### src/rtl/line_clear_ctrl.sv
// Line-clear sequencer: scans playfield rows bottom-up and strobes row-advance
// lines to collapse each full row, then reports how many rows were removed.
module line_clear_ctrl #(
  parameter int unsigned COLS = 10,
  parameter int unsigned ROWS = 20,
  localparam int unsigned CW = $clog2(ROWS + 1)
) (
  input  logic                   clk,
  input  logic                   reset,
  input  logic                   start,
  input  logic [ROWS*COLS-1:0]   cell_occ,
  output logic [ROWS-1:0]        advance,
  output logic                   busy,
  output logic                   done,
  output logic [CW-1:0]          lines_cleared
);

  localparam int unsigned RW = (ROWS > 1) ? $clog2(ROWS) : 1;

  typedef enum logic [1:0] {StIdle, StScan, StShift, StDone} state_e;

  state_e          state_q, state_d;
  logic [RW-1:0]   row_q, row_d;
  logic [CW-1:0]   count_q, count_d;
  logic [ROWS-1:0] advance_d;
  logic            busy_d, done_d;
  logic [CW-1:0]   lines_d;
  logic [COLS-1:0] row_bits;
  logic            row_full, row_empty;

  assign row_bits  = cell_occ[row_q*COLS +: COLS];
  assign row_full  = &row_bits;
  assign row_empty = ~|row_bits;

  always_comb begin
    state_d   = state_q;
    row_d     = row_q;
    count_d   = count_q;
    advance_d = '0;
    busy_d    = busy;
    done_d    = 1'b0;
    lines_d   = lines_cleared;
    unique case (state_q)
      StIdle: begin
        if (start) begin
          state_d = StScan;
          row_d   = RW'(ROWS - 1);
          count_d = '0;
          busy_d  = 1'b1;
        end
      end
      StScan: begin
        if (row_full) begin
          state_d = StShift;
          // Contiguous mask: every row at or above the full row drops by one.
          for (int i = 0; i < int'(ROWS); i++) begin
            advance_d[i] = (RW'(i) <= row_q);
          end
          if (count_q != CW'(ROWS)) count_d = count_q + 1'b1;
        end else if (row_empty || (row_q == '0)) begin
          // An empty row means nothing above it can be occupied.
          state_d = StDone;
          busy_d  = 1'b0;
          done_d  = 1'b1;
          lines_d = count_q;
        end else begin
          row_d = row_q - 1'b1;
        end
      end
      // Rescan the same row next: new contents have dropped into it.
      StShift: state_d = StScan;
      StDone:  state_d = StIdle;
      default: state_d = StIdle;
    endcase
  end

  always_ff @(posedge clk or negedge reset) begin
    if (!reset) begin
      state_q       <= StIdle;
      row_q         <= RW'(ROWS - 1);
      count_q       <= '0;
      advance       <= '0;
      busy          <= 1'b0;
      done          <= 1'b0;
      lines_cleared <= '0;
    end else begin
      state_q       <= state_d;
      row_q         <= row_d;
      count_q       <= count_d;
      advance       <= advance_d;
      busy          <= busy_d;
      done          <= done_d;
      lines_cleared <= lines_d;
    end
  end

endmodule

### config.mk
export PLATFORM = asap7
export DESIGN_NAME = line_clear_ctrl
export DESIGN_NICKNAME = d
export VERILOG_FILES = /design/src/rtl/line_clear_ctrl.sv
export SDC_FILE = /design/constraint.sdc
export NUM_CORES = 1
export LEC_CHECK = 0
export BUFFER_PORTS_ARGS = -buffer_cell BUFx3_ASAP7_75t_R
export CAP_MARGIN = 20
export CORE_UTILIZATION = 54
export CORNER = BC
export DETAILED_ROUTE_END_ITERATION = 8
export GPL_ROUTABILITY_DRIVEN = 0
export HOLD_SLACK_MARGIN = 12.0
export PLACE_DENSITY = 0.93
export SETUP_SLACK_MARGIN = 15.0
export SYNTH_ARGS = -nofsm -noshare
export SYNTH_HDL_FRONTEND = slang
export SYNTH_SLANG_ARGS = --single-unit
### constraint.sdc
# times in ps, capacitances in fF
create_clock -name clk -period 590 [get_ports clk]
set_clock_uncertainty 15 [all_clocks]
set_input_delay 59 -clock clk [delete_from_list [all_inputs] [get_ports clk]]
set_output_delay 59 -clock clk [all_outputs]
set_load 5 [all_outputs]
* After elaboration in Yosys (flattened, before gate mapping) *
Cells that the tools add are included.

storage, ports and cells
  register bits after elaboration = 39
  logic and storage cells = 75
  input port bits = 203
  output and inout bits = 27

cells by class
  $add $sub $neg = 2
  eq/ne operators = 11
  shifts and indexed selects = 1
  mux-type cells = 21
  multiply operators = 1
  bitwise logic cells = 1
  reductions and logical operators = 12
  $lt $le $gt $ge = 19

operator list
  kind                   number
  $shiftx A200 B10 Y10   1
  $le A4 B5 Y1 const A   8
  $mux W20               2
  $mux W5                6
  $le A3 B5 Y1 const A   4
  $le A5 B5 Y1 const A   4
  $pmux W5 S2            2
  $ne A2 B2 Y1 const B   6
  $reduce_and A4 Y1      3
  $le A2 B5 Y1 const A   2
  $reduce_and A10 Y1     1
  $reduce_or A10 Y1      1
  $mul A5 B3 Y8 const B  1
  $pmux W2 S4            1
  $mux W1                6
  $mux W2                3
  $add A5 B1 Y5 const B  1
  $le A1 B5 Y1 const A   1
  $logic_not A5 Y1       1
  $ne A5 B5 Y1 const B   1
  $sub A5 B1 Y5 const B  1
  $eq A2 B2 Y1 const B   2
  $ne A3 B3 Y1 const B   1
  $reduce_and A3 Y1      1
  other kinds (8)        8

* Longest topological paths before layout *
Gate-level depths: netlist of run 1.

  depth after elaboration = 8
  gate-level depth with buffers = 13
  depth with buffers taken out = 9

* Least setup slack after synthesis of run 1 *
OpenSTA, ideal clock, no wires.

  path type = register to register
  from = reg row_q[0]
  to = reg count_q[2]
  required time = 560.2 ps
  data arrival time = 297.4 ps
  library setup time = 14.8 ps
  slack = 262.8 ps
  cell stages (with the launch flop) = 14
  path buffers = 4
  period minus slack after synthesis = 327.2 ps
  cell sequence = DFFASRHQNx1 INVx2 BUFx6f BUFx6f NAND2x1 AO33x2 OA33x2 AO22x1 OR3x1 OR3x1 BUFx6f BUFx12f OAI21x1 OA31x2

between the ends
  longest elaborated chain between the ends = 5

ends and longest elaborated chain
  what                                line  source
  from (decl)                         23    logic [RW-1:0] row_q, row_d;
  from (signal assigned)              80    row_q <= RW'(ROWS - 1);
  from (signal assigned)              88    row_q <= row_d;
  $mul A5 B3 Y8                       31    assign row_bits = cell_occ[row_q*COLS +: COLS];
  $shiftx A200 B10 Y10                31
  $reduce_and A10 Y1                  32    assign row_full = &row_bits;
  $ne A2 B2 Y1 (no source line)       n/a
  $reduce_and A4 Y1 (no source line)  n/a
  to (signal assigned)                89    count_q <= count_d;
  to (decl)                           24    logic [CW-1:0] count_q, count_d;

No other way between the ends.
A chain may end at the register's enable or synchronous reset.

* Worst setup path in the final report of run 1 *
  from = reg row_q[0]
  to = reg advance[13]

between the ends
  longest elaborated chain between the ends = 5
  elaborated cells on any way between the ends = 6
  classes of those cells = mul (1); order compare (1); shift (1); mux (2); reduce/logical (1)

ends and longest elaborated chain
  what                  line  source
  $mul A5 B3 Y8         31
  $shiftx A200 B10 Y10  31
  $reduce_and A10 Y1    32
  $mux W20 *            53    if (row_full) begin
  $mux W20 *            43    unique case (state_q)
  net advance_d[13]     25    logic [ROWS-1:0] advance_d;
  to (signal assigned)  90    advance <= advance_d;
  to (decl)             12    output logic [ROWS-1:0] advance,

The timed path passes the listed nets; every way through them passes the cells marked *.

==> results.py, run 1 <==
metrics = {
    "global_route": {
        "grt_overflow": 0,
        "grt_max_degree": 165,
        "grt_pass1_wl_um": 2800,
        "grt_use_total_pct": 13.0,
        "grt_pass1_vias": 5934,
    },
    "worst_setup_path": {
        "slowest_stage": "OR3x1",
        "critPathMostFrequentCell": "OR3x1",
        "cp_top_family": "simple AND/OR/NAND/NOR gates",
        "cp_cell_sequence": "BUFx3, OA211x2, OR3x1, AO21x1, AND3x1, OR4x1, OR3x1, OR2x2, AOI21x1",
        "path_max_fanout": 70,
        "cpPeakStageDelay_ps": 70,
        "cp_data_arrival_time_ps": 452,
        "critPathRequiredTime_ps": 602,
        "worstSetupStartpointType": "flip-flop",
        "critPathCaptureType": "flip-flop",
        "worstSetupPathType": "flip-flop to flip-flop",
        "path_buf_inv": 1,
        "startpoint": "row_q[0]",
        "worstReg2RegStart": "row_q[0]",
    },
    "yosys": {
        "synth_cells": 583,
        "yosys_warnings": 1,
        "seq_area_frac_synth_pct": 23.2,
        "synthTopCellsByArea": "DFFASRHQNx1 23%, OA211x2 14%, NAND2x1 14%, INVx1 7.6%, AO21x1 5.4%",
        "yosys.area.top_type": "DFFASRHQNx1",
        "synthDistinctLibCells": 35,
        "ys_ff_latch": 39,
        "synth_area_per_cell_um2": 0.109,
        "syn_area_um2": 63.6,
        "synth_top_area_share_pct": 23.2,
    },
    "clock_network": {
        "h-tree-depth": 2,
        "clk_latency_ps": 42,
        "cts_buffers": 5,
        "cts-root-buf": "BUFx4",
        "path_clk_slew_ps": 18,
        "cts_tree": "done",
        "cts_setup_buffers": 0,
        "clk_path_buf_depth": 2,
        "cts-resized-gates": 0,
        "cts_num_sinks": 39,
    },
    "pwr": {
        "power.total_w": 0.000979,
        "p_seq_share_pct": 13.4,
        "p_per_area_mw_per_mm2": 11600,
        "leakagePower_nw": 50.3,
        "vdd_drop_max_mv": 5.06,
        "p_switching_w": 0.000448,
        "power_frac_comb_pct": 79.6,
        "p_clk_share_pct": 7.1,
        "swShare_pct": 45.7,
        "p_int_w": 0.000531,
    },
    "floorplanning": {
        "initial_core_util_pct": 55.9,
        "top_level_ports": 230,
        "fp-row-count": 39,
        "dieArea_um2": 165,
        "core_um2": 114,
        "die_x_um": 12.9,
        "die_y_um": 12.9,
    },
    "layout": {
        "n_antenna_cell": 0,
        "area_growth_pct": 32.2,
        "layout_commonest_cell": "BUFx3",
        "final_layout_size_suffix_gt1_share_pct": 46.4,
        "final_cell_mix": "231 x BUFx3, 111 x INVx1, 101 x NAND2x1, 79 x OA211x2",
        "final_util_pct": 73.9,
        "final_nets": 1015,
    },
    "detailed_routing": {
        "drt_drc_violations_left": 0,
        "postRouteAntennaNets": 0,
        "post_drt_wl_per_cell_um": 2.02,
        "vias_per_cell": 6.97,
        "first_pass_iters": 5,
        "first_iter_violations": 185,
        "wl_um": 1800,
        "vias": 6211,
    },
    "sta": {
        "hold_viol": 0,
        "fmax_ghz": 2.27,
        "period_minus_slack_ps": 440,
        "tns_ps": 0,
        "rsz0062_at_grt": "no",
        "slew_headroom_pct": 45.7,
        "finalCritPeriodShare_pct": 74.6,
        "final_max_slew_viol_count": 0,
        "worstMarginPinSlew_ps": 174,
        "setup_viol": 0,
    },
    "placed_design": {
        "io_buffers": 229,
        "hpwl_um": 1430,
    },
    "job": {
        "drv_cap": 0,
    },
    "status": {
        "status": "finished clean",
    },
    "worst_hold_path": {
        "min_from": "start",
        "hp-class": "input port to flip-flop",
    },
}
==> path summary, 6_finish.rpt <==
path | endpoint | slack [ps] | cells past startpoint
worst min-delay path | count_q[3] | 20 | 3
min in group asynchronous | done | 20 | 2
worst min register to register | lines_cleared[3] | 25 | 1
max in group asynchronous | row_q[0] | 491 | 2
worst max register to register | advance[13] | 150 | 9
worst max-delay path | advance[13] | 150 | 9
==> tightest hold or removal path, stage by stage <==
cell and delay, ps:
BUFx3 11, AO21x1 14, OAI22x1 6
==> power by group through the flow <==
stage | registers (W) | logic, W | clock network, W
after floorplan | 0.000120 | 0.000720 | 0
after global placement | 0.000132 | 0.000758 | 0
after detailed placement | 0.000133 | 0.000768 | 0
after CTS | 0.000131 | 0.000769 | 0.0000690
after global routing | 0.000133 | 0.000805 | 0.0000723
final | 0.000131 | 0.000779 | 0.0000691
==> through the flow <==
step           cell area (µm²)  setup WS, ps  hold slack, ps  instances
2_1_floorplan             65.3           263            18.2        621
3_3_place_gp              82.8           164            24.5        881
3_5_place_dp              82.8           151            24.8        881
4_1_cts                   83.7           149            12.7        889
5_1_grt                   84.1           148            18.4        891
6_report                  84.1           150            19.6        891
==> metal layers <==
metal  part of all wire [%]  global-route usage, %  wire length (µm)
M2                       30                   27.2               532
M7                        0                      0                 0
M5                      9.6                   7.68               172
M6                        0                      0                 0
M4                       17                   7.01               314
M3                       43                   23.0               776
==> cells in the mapped netlist <==
cell type,instances
AND2x2,18
AND2x4,1
AND3x1,17
AND4x1,7
AND5x1,1
AO211x2,1
AO21x1,39
AO22x1,3
AO32x1,2
AO33x2,6
AOI211x1,8
AOI21x1,18
AOI22x1,1
BUFx12f,3
BUFx2,29
BUFx3,5
BUFx4f,4
BUFx6f,9
DFFASRHQNx1,39
INVx1,111
INVx2,2
NAND2x1,101
NOR2x1,6
NOR2x2,1
OA211x2,79
OA21x2,11
OA31x2,1
OA33x2,6
OAI21x1,2
OAI22x1,1
OR2x2,8
OR3x1,34
OR4x1,7
TIEHIx1,1
XNOR2x2,1
==> repair_timing <==
action / CTS / global route
setup endpoints to repair: 0 / 0
hold buffers: 0 / 1
endpoints found under the hold margin: 0 / 1
==> sequential cells by signal, summed over array words and instances, names as in the netlist <==
register,flops
done,1
lines_cleared,5
busy,1
row_q,5
advance,20
count_q,5
state_q,2
==> cell families (layout without fill, tap and decap cells) <==
kind of cell           after synthesis  after routing  share of synthesized area (%)
XOR/XNOR                             1              1                          0.252
AND/OR/NAND/NOR                    201            201                           28.2
AO/OA/AOI/OAI                      178            178                           32.4
flip-flops                          39             39                           23.2
other                                1             39                         0.0688
buffers and inverters              163            355                           15.9
==> final cells by class <==
cell class,count,area (µm²)
multi-input combinational,380,38.7
fill,594,29.6
timing repair buffer,234,20.7
sequential,39,14.8
inverter,113,4.97
tap,78,2.27
tie,39,1.71
clock buffer,6,0.744
clock inverter,2,0.175
Note: power is estimated with default switching activity, not from simulation.
==> run 2: changes to the inputs <==
Settings changed: CORE_UTILIZATION 54 to 50, PLACE_DENSITY 0.93 to 0.87.
Clock period 590 ps to 450 ps, I/O delays scaled along.
==> run 2 against run 1 <==
Net effect:
- combinational power increased by 31%
- non-clock buffer count increased by 8
- sequential power increased by 34%
- first-iteration DRC count increased by 17%
- critical path depth increased by 1
- design area increased by 0.90%
- final cell count increased by 1.3%
- power increased by 30%
- largest cell class unchanged
- largest power group unchanged
==> results.py, run 2 (synthesis results as in run 1) <==
metrics = {
    "layout": {
        "n_antenna_cell": 0,
        "area_growth_pct": 33.4,
        "largest_register_ffs": 20,
        "largest_register": "advance",
        "layout_commonest_cell": "BUFx3",
        "n_fill_cell": 679,
        "final_cell_mix": "235 x BUFx3, 111 x INVx1, 101 x NAND2x1, 79 x OA211x2",
        "final_layout_size_suffix_gt1_share_pct": 46.9,
        "fin_area_um2": 84.9,
        "final_nets": 1023,
    },
    "clock_network": {
        "cts_tree": "done",
        "cts-root-buf": "BUFx4",
        "cts_buffers": 5,
        "clk_path_buf_depth": 2,
        "h-tree-depth": 2,
        "cts_num_sinks": 39,
        "cts-resized-gates": 0,
        "cts_setup_buffers": 0,
        "path_clk_slew_ps": 18,
        "clk_latency_ps": 42,
    },
    "worst_setup_path": {
        "critPathMostFrequentCell": "OR3x1",
        "r2r-end": "advance[14]",
        "cp_data_arrival_time_ps": 436,
        "cp_cell_sequence": "BUFx24, AND2x2, AO33x2, OA33x2, AO22x1, OR3x1, OR3x1, BUFx3, INVx2, OA211x2",
        "path_depth": 10,
        "rrSetupSlack_ps": 28,
        "path_buf_inv": 3,
        "path_max_fanout": 103,
        "cpPeakStageDelay_ps": 59,
        "worstSetupStartpointType": "flip-flop",
        "worstReg2RegStart": "row_q[1]",
        "slowest_stage": "DFFASRHQNx1",
        "reg2reg_depth": 10,
        "cp_top_family": "simple AND/OR/NAND/NOR gates",
        "worstSetupPathType": "flip-flop to flip-flop",
        "critPathCaptureType": "flip-flop",
        "critPathRequiredTime_ps": 464,
    },
    "global_route": {
        "grt_pass1_vias": 6181,
        "grt_overflow": 0,
        "grt_pass1_wl_um": 2860,
        "grt_use_total_pct": 12.3,
        "grt_max_degree": 104,
    },
    "detailed_routing": {
        "vias": 6097,
        "post_drt_wl_per_cell_um": 2.00,
        "first_pass_iters": 4,
        "first_iter_violations": 216,
        "vias_per_cell": 6.75,
        "m4_length_um": 228,
        "wl_um": 1810,
        "drt_drc_violations_left": 0,
        "wl_m2_um": 532,
        "wl_m3_um": 849,
        "postRouteAntennaNets": 0,
        "highest_layer": "M5",
    },
    "sta": {
        "hold_viol": 0,
        "slew_headroom_pct": 57.4,
        "worstMarginPinSlew_ps": 136,
        "tns_ps": 0,
        "fmax_ghz": 2.37,
        "finalCritPeriodShare_pct": 93.9,
        "setup_viol": 0,
        "final_max_slew_viol_count": 0,
        "period_minus_slack_ps": 422,
        "rsz0062_at_grt": "no",
    },
    "placed_design": {
        "io_buffers": 229,
        "hpwl_um": 1490,
        "dpl-instance-area_um2": 83.8,
    },
    "status": {
        "status": "finished clean",
    },
    "floorplanning": {
        "die_x_um": 13.3,
        "initial_core_util_pct": 51.2,
        "dieArea_um2": 176,
        "core_um2": 124,
        "fp-row-count": 41,
        "die_y_um": 13.3,
        "top_level_ports": 230,
    },
    "worst_hold_path": {
        "hp-class": "input port to asynchronous set/reset pin",
    },
    "pwr": {
        "leakagePower_nw": 50.8,
        "p_per_area_mw_per_mm2": 15000,
        "vdd_drop_max_mv": 8.64,
        "power.total_w": 0.00128,
    },
    "job": {
        "drv_cap": 0,
    },
}
run 2: worst max path at each step:
stage | startpoint | end | slack [ps]
2_1_floorplan | row_q[0] | count_q[2] | 123
3_3_place_gp | row_q[0] | advance[14] | 63
3_5_place_dp | row_q[0] | advance[14] | 59
4_1_cts | row_q[0] | advance[14] | 56
5_1_grt | row_q[1] | advance[14] | 27
6_report | row_q[1] | advance[14] | 28
run 2: final cells by class:
cell class | count | area (µm²) | area share [%]
Multi-Input combinational cell | 380 | 38.7 | 45.6
Timing Repair Buffer | 242 | 21.6 | 25.4
Sequential cell | 39 | 14.8 | 17.4
Inverter | 113 | 4.97 | 5.86
Tap cell | 82 | 2.39 | 2.82
Tie cell | 39 | 1.71 | 2.01
Clock buffer | 6 | 0.583 | 0.687
Clock inverter | 2 | 0.146 | 0.172
run 2: timing repair:
| item | 4_1_cts | 5_1_grt |
|---|---|---|
| hold buffers | 4 | 0 |
| endpoints found under the hold margin | 38 | 0 |
| endpoints found under the setup margin | 0 | 0 |
run 2: routing by layer:
layer	global-route usage, %	vias to the layer above
M3	24.2	469
M1	-	2413
M6	0	0
M4	5.71	146
M5	8.30	0
M2	23.0	3069
M7	0	-
run 2: tightest hold or removal path, cell delays in order:
cell	delay [ps]
BUFx2	10
BUFx2	12
BUFx3	24
run 2: power breakdown:
group	switching [W]	leakage (nW)	internal, W
Combinational	0.000506	46.1	0.000519
Sequential	0.0000400	4.14	0.000135
Clock	0.0000437	0.522	0.0000318
run 2: stage by stage:
| stage | worst slack [ps] | util [%] | cells | hold slack (ps) |
|---|---|---|---|---|
| detailed placement | 58.9 | 67.4 | 891 | 25.1 |
| floorplan | 123 | - | 621 | 4.21 |
| global route | 26.8 | 68.2 | 903 | 13.8 |
| CTS | 55.5 | 68.2 | 903 | 14.8 |
| finish | 27.5 | 68.2 | 903 | 13.3 |
| global placement | 63.1 | 67.4 | 891 | 24.5 |
==> run 3: changes to the inputs <==
Settings changed: REMOVE_ABC_BUFFERS set to 1.
==> run 3 against run 2 <==
Net effect:
- worst setup slack better by 7.5 ps
- power is 0.41% lower
- clock power about the same
- largest cell class unchanged
==> results.py, run 3 (synthesis results as in run 1) <==
metrics = {
    "status": {
        "status": "finished clean",
    },
    "detailed_routing": {
        "wl_um": 1690,
        "vias_per_cell": 6.71,
        "postRouteAntennaNets": 0,
        "drt_drc_violations_left": 0,
        "first_iter_violations": 169,
        "post_drt_wl_per_cell_um": 1.87,
        "vias": 6063,
        "first_pass_iters": 4,
    },
    "clock_network": {
        "h-tree-depth": 2,
        "cts-root-buf": "BUFx4",
        "cts_buffers": 5,
        "clk_path_buf_depth": 2,
        "path_clk_slew_ps": 18,
        "clk_latency_ps": 42,
        "cts_tree": "done",
        "cts_num_sinks": 39,
        "cts-resized-gates": 0,
    },
    "pwr": {
        "p_clk_share_pct": 6.0,
        "vdd_drop_max_mv": 8.59,
        "power_frac_comb_pct": 80.9,
        "p_int_w": 0.000685,
        "power.total_w": 0.00127,
        "swShare_pct": 46.0,
        "leakagePower_nw": 50.7,
        "p_seq_share_pct": 13.2,
        "p_per_area_mw_per_mm2": 15000,
        "p_switching_w": 0.000585,
    },
    "layout": {
        "largest_register_ffs": 20,
        "fin_area_um2": 84.8,
        "n_antenna_cell": 0,
        "largest_register": "advance",
        "final_nets": 1023,
        "final_cell_mix": "236 x BUFx3, 111 x INVx1, 101 x NAND2x1, 79 x OA211x2",
        "area_growth_pct": 33.3,
        "final_layout_size_suffix_gt1_share_pct": 46.9,
        "instances_no_fill": 903,
        "layout_commonest_cell": "BUFx3",
    },
    "worst_hold_path": {
        "hold_depth": 4,
        "hp-class": "input port to flip-flop",
        "whs_endpoint": "count_q[3]",
        "min_from": "start",
    },
    "sta": {
        "rsz0062_at_grt": "no",
        "final_max_slew_viol_count": 0,
        "fmax_ghz": 2.41,
        "setup_viol": 0,
        "tns_ps": 0,
        "finalCritPeriodShare_pct": 92.2,
        "hold_viol": 0,
        "worstMarginPinSlew_ps": 156,
        "period_minus_slack_ps": 415,
        "slew_headroom_pct": 51.1,
        "hold_slack_ps": 17.2,
    },
    "worst_setup_path": {
        "cpPeakStageDelay_ps": 55,
        "reg2reg_depth": 10,
        "worstReg2RegStart": "row_q[1]",
        "cp_data_arrival_time_ps": 429,
        "worstSetupPathType": "flip-flop to flip-flop",
        "r2r-end": "advance[19]",
        "worstSetupStartpointType": "flip-flop",
        "rrSetupSlack_ps": 35,
        "critPathMostFrequentCell": "OR3x1",
        "cp_cell_sequence": "BUFx24, OA211x2, AO21x1, OA33x2, AO22x1, OR3x1, OR3x1, BUFx3, NOR2x2, AND4x1",
        "critPathRequiredTime_ps": 464,
        "critPathCaptureType": "flip-flop",
        "cp_top_family": "simple AND/OR/NAND/NOR gates",
        "path_max_fanout": 117,
        "path_buf_inv": 2,
        "slowest_stage": "DFFASRHQNx1",
    },
    "global_route": {
        "grt_pass1_wl_um": 2700,
        "grt_max_degree": 118,
        "grt_overflow": 0,
        "grt_use_total_pct": 11.5,
        "grt_pass1_vias": 5956,
    },
    "floorplanning": {
        "die_y_um": 13.3,
        "fp-row-count": 41,
        "die_x_um": 13.3,
        "dieArea_um2": 176,
        "initial_core_util_pct": 51.2,
        "core_um2": 124,
        "top_level_ports": 230,
    },
    "job": {
        "drv_cap": 0,
    },
    "placed_design": {
        "dpl-instance-area_um2": 83.8,
        "hpwl_um": 1390,
        "dp_cells": 891,
        "io_buffers": 229,
    },
}
## run 3: cell types whose count changed in the layout (fill, tap and decap cells not counted)
cell	previous run	this run
BUFx6f	2	1
BUFx3	235	236
## run 3: power groups by stage
| stage | registers (W) | clock network, W | logic [W] |
|---|---|---|---|
| detailed placement | 0.000170 | 0 | 0.00101 |
| global placement | 0.000169 | 0 | 0.00100 |
| finish | 0.000167 | 0.0000758 | 0.00103 |
| CTS | 0.000167 | 0.0000761 | 0.00101 |
| floorplan | 0.000282 | 0 | 0.000811 |
| global route | 0.000170 | 0.0000802 | 0.00107 |
## run 3: worst min-delay path, delay by kind of cell
family                 cells  cell delay (ps)
buffers and inverters      2               22
AOI/OAI and AO/OA          2               20
## run 3: timing repair
action | CTS | global route
hold endpoints to repair | 37 | 0
hold buffers | 4 | 0
setup buffers | 0 | 0
## run 3: layout make-up
type	count	area, µm²
Tap cell	82	2.39
Timing Repair Buffer	242	21.5
Sequential cell	39	14.8
Multi-Input combinational cell	380	38.7
Inverter	113	4.97
Tie cell	39	1.71
Clock inverter	2	0.146
Fill cell	645	39.5
Clock buffer	6	0.583
## run 3: how the worst max path moves through the flow
stage	start	to	depth (start not counted)
2_1_floorplan	row_q[1]	advance[12]	9
3_3_place_gp	row_q[0]	advance[19]	11
3_5_place_dp	row_q[0]	advance[19]	11
4_1_cts	row_q[1]	advance[19]	10
5_1_grt	row_q[1]	advance[19]	10
6_report	row_q[1]	advance[19]	10
## run 3: metal layers
layer | part of all wire, % | global-route usage (%) | wire (µm) | up-vias
M7 | 0 | 0 | 0 | -
M6 | 0 | 0 | 0 | 0
M5 | 7.4 | 5.06 | 124 | 0
M4 | 18 | 7.94 | 298 | 114
M3 | 45 | 21.7 | 760 | 556
M2 | 30 | 22.3 | 503 | 2980
M1 | - | - | - | 2413
## run 3: metrics by stage
| step | util (%) | worst slack (ps) |
|---|---|---|
| final | 68.2 | 35.1 |
| after floorplan | - | -391 |
| after detailed placement | 67.4 | 59.0 |
| after global routing | 68.2 | 31.7 |
| after global placement | 67.4 | 64.6 |
| after CTS | 68.2 | 55.6 |
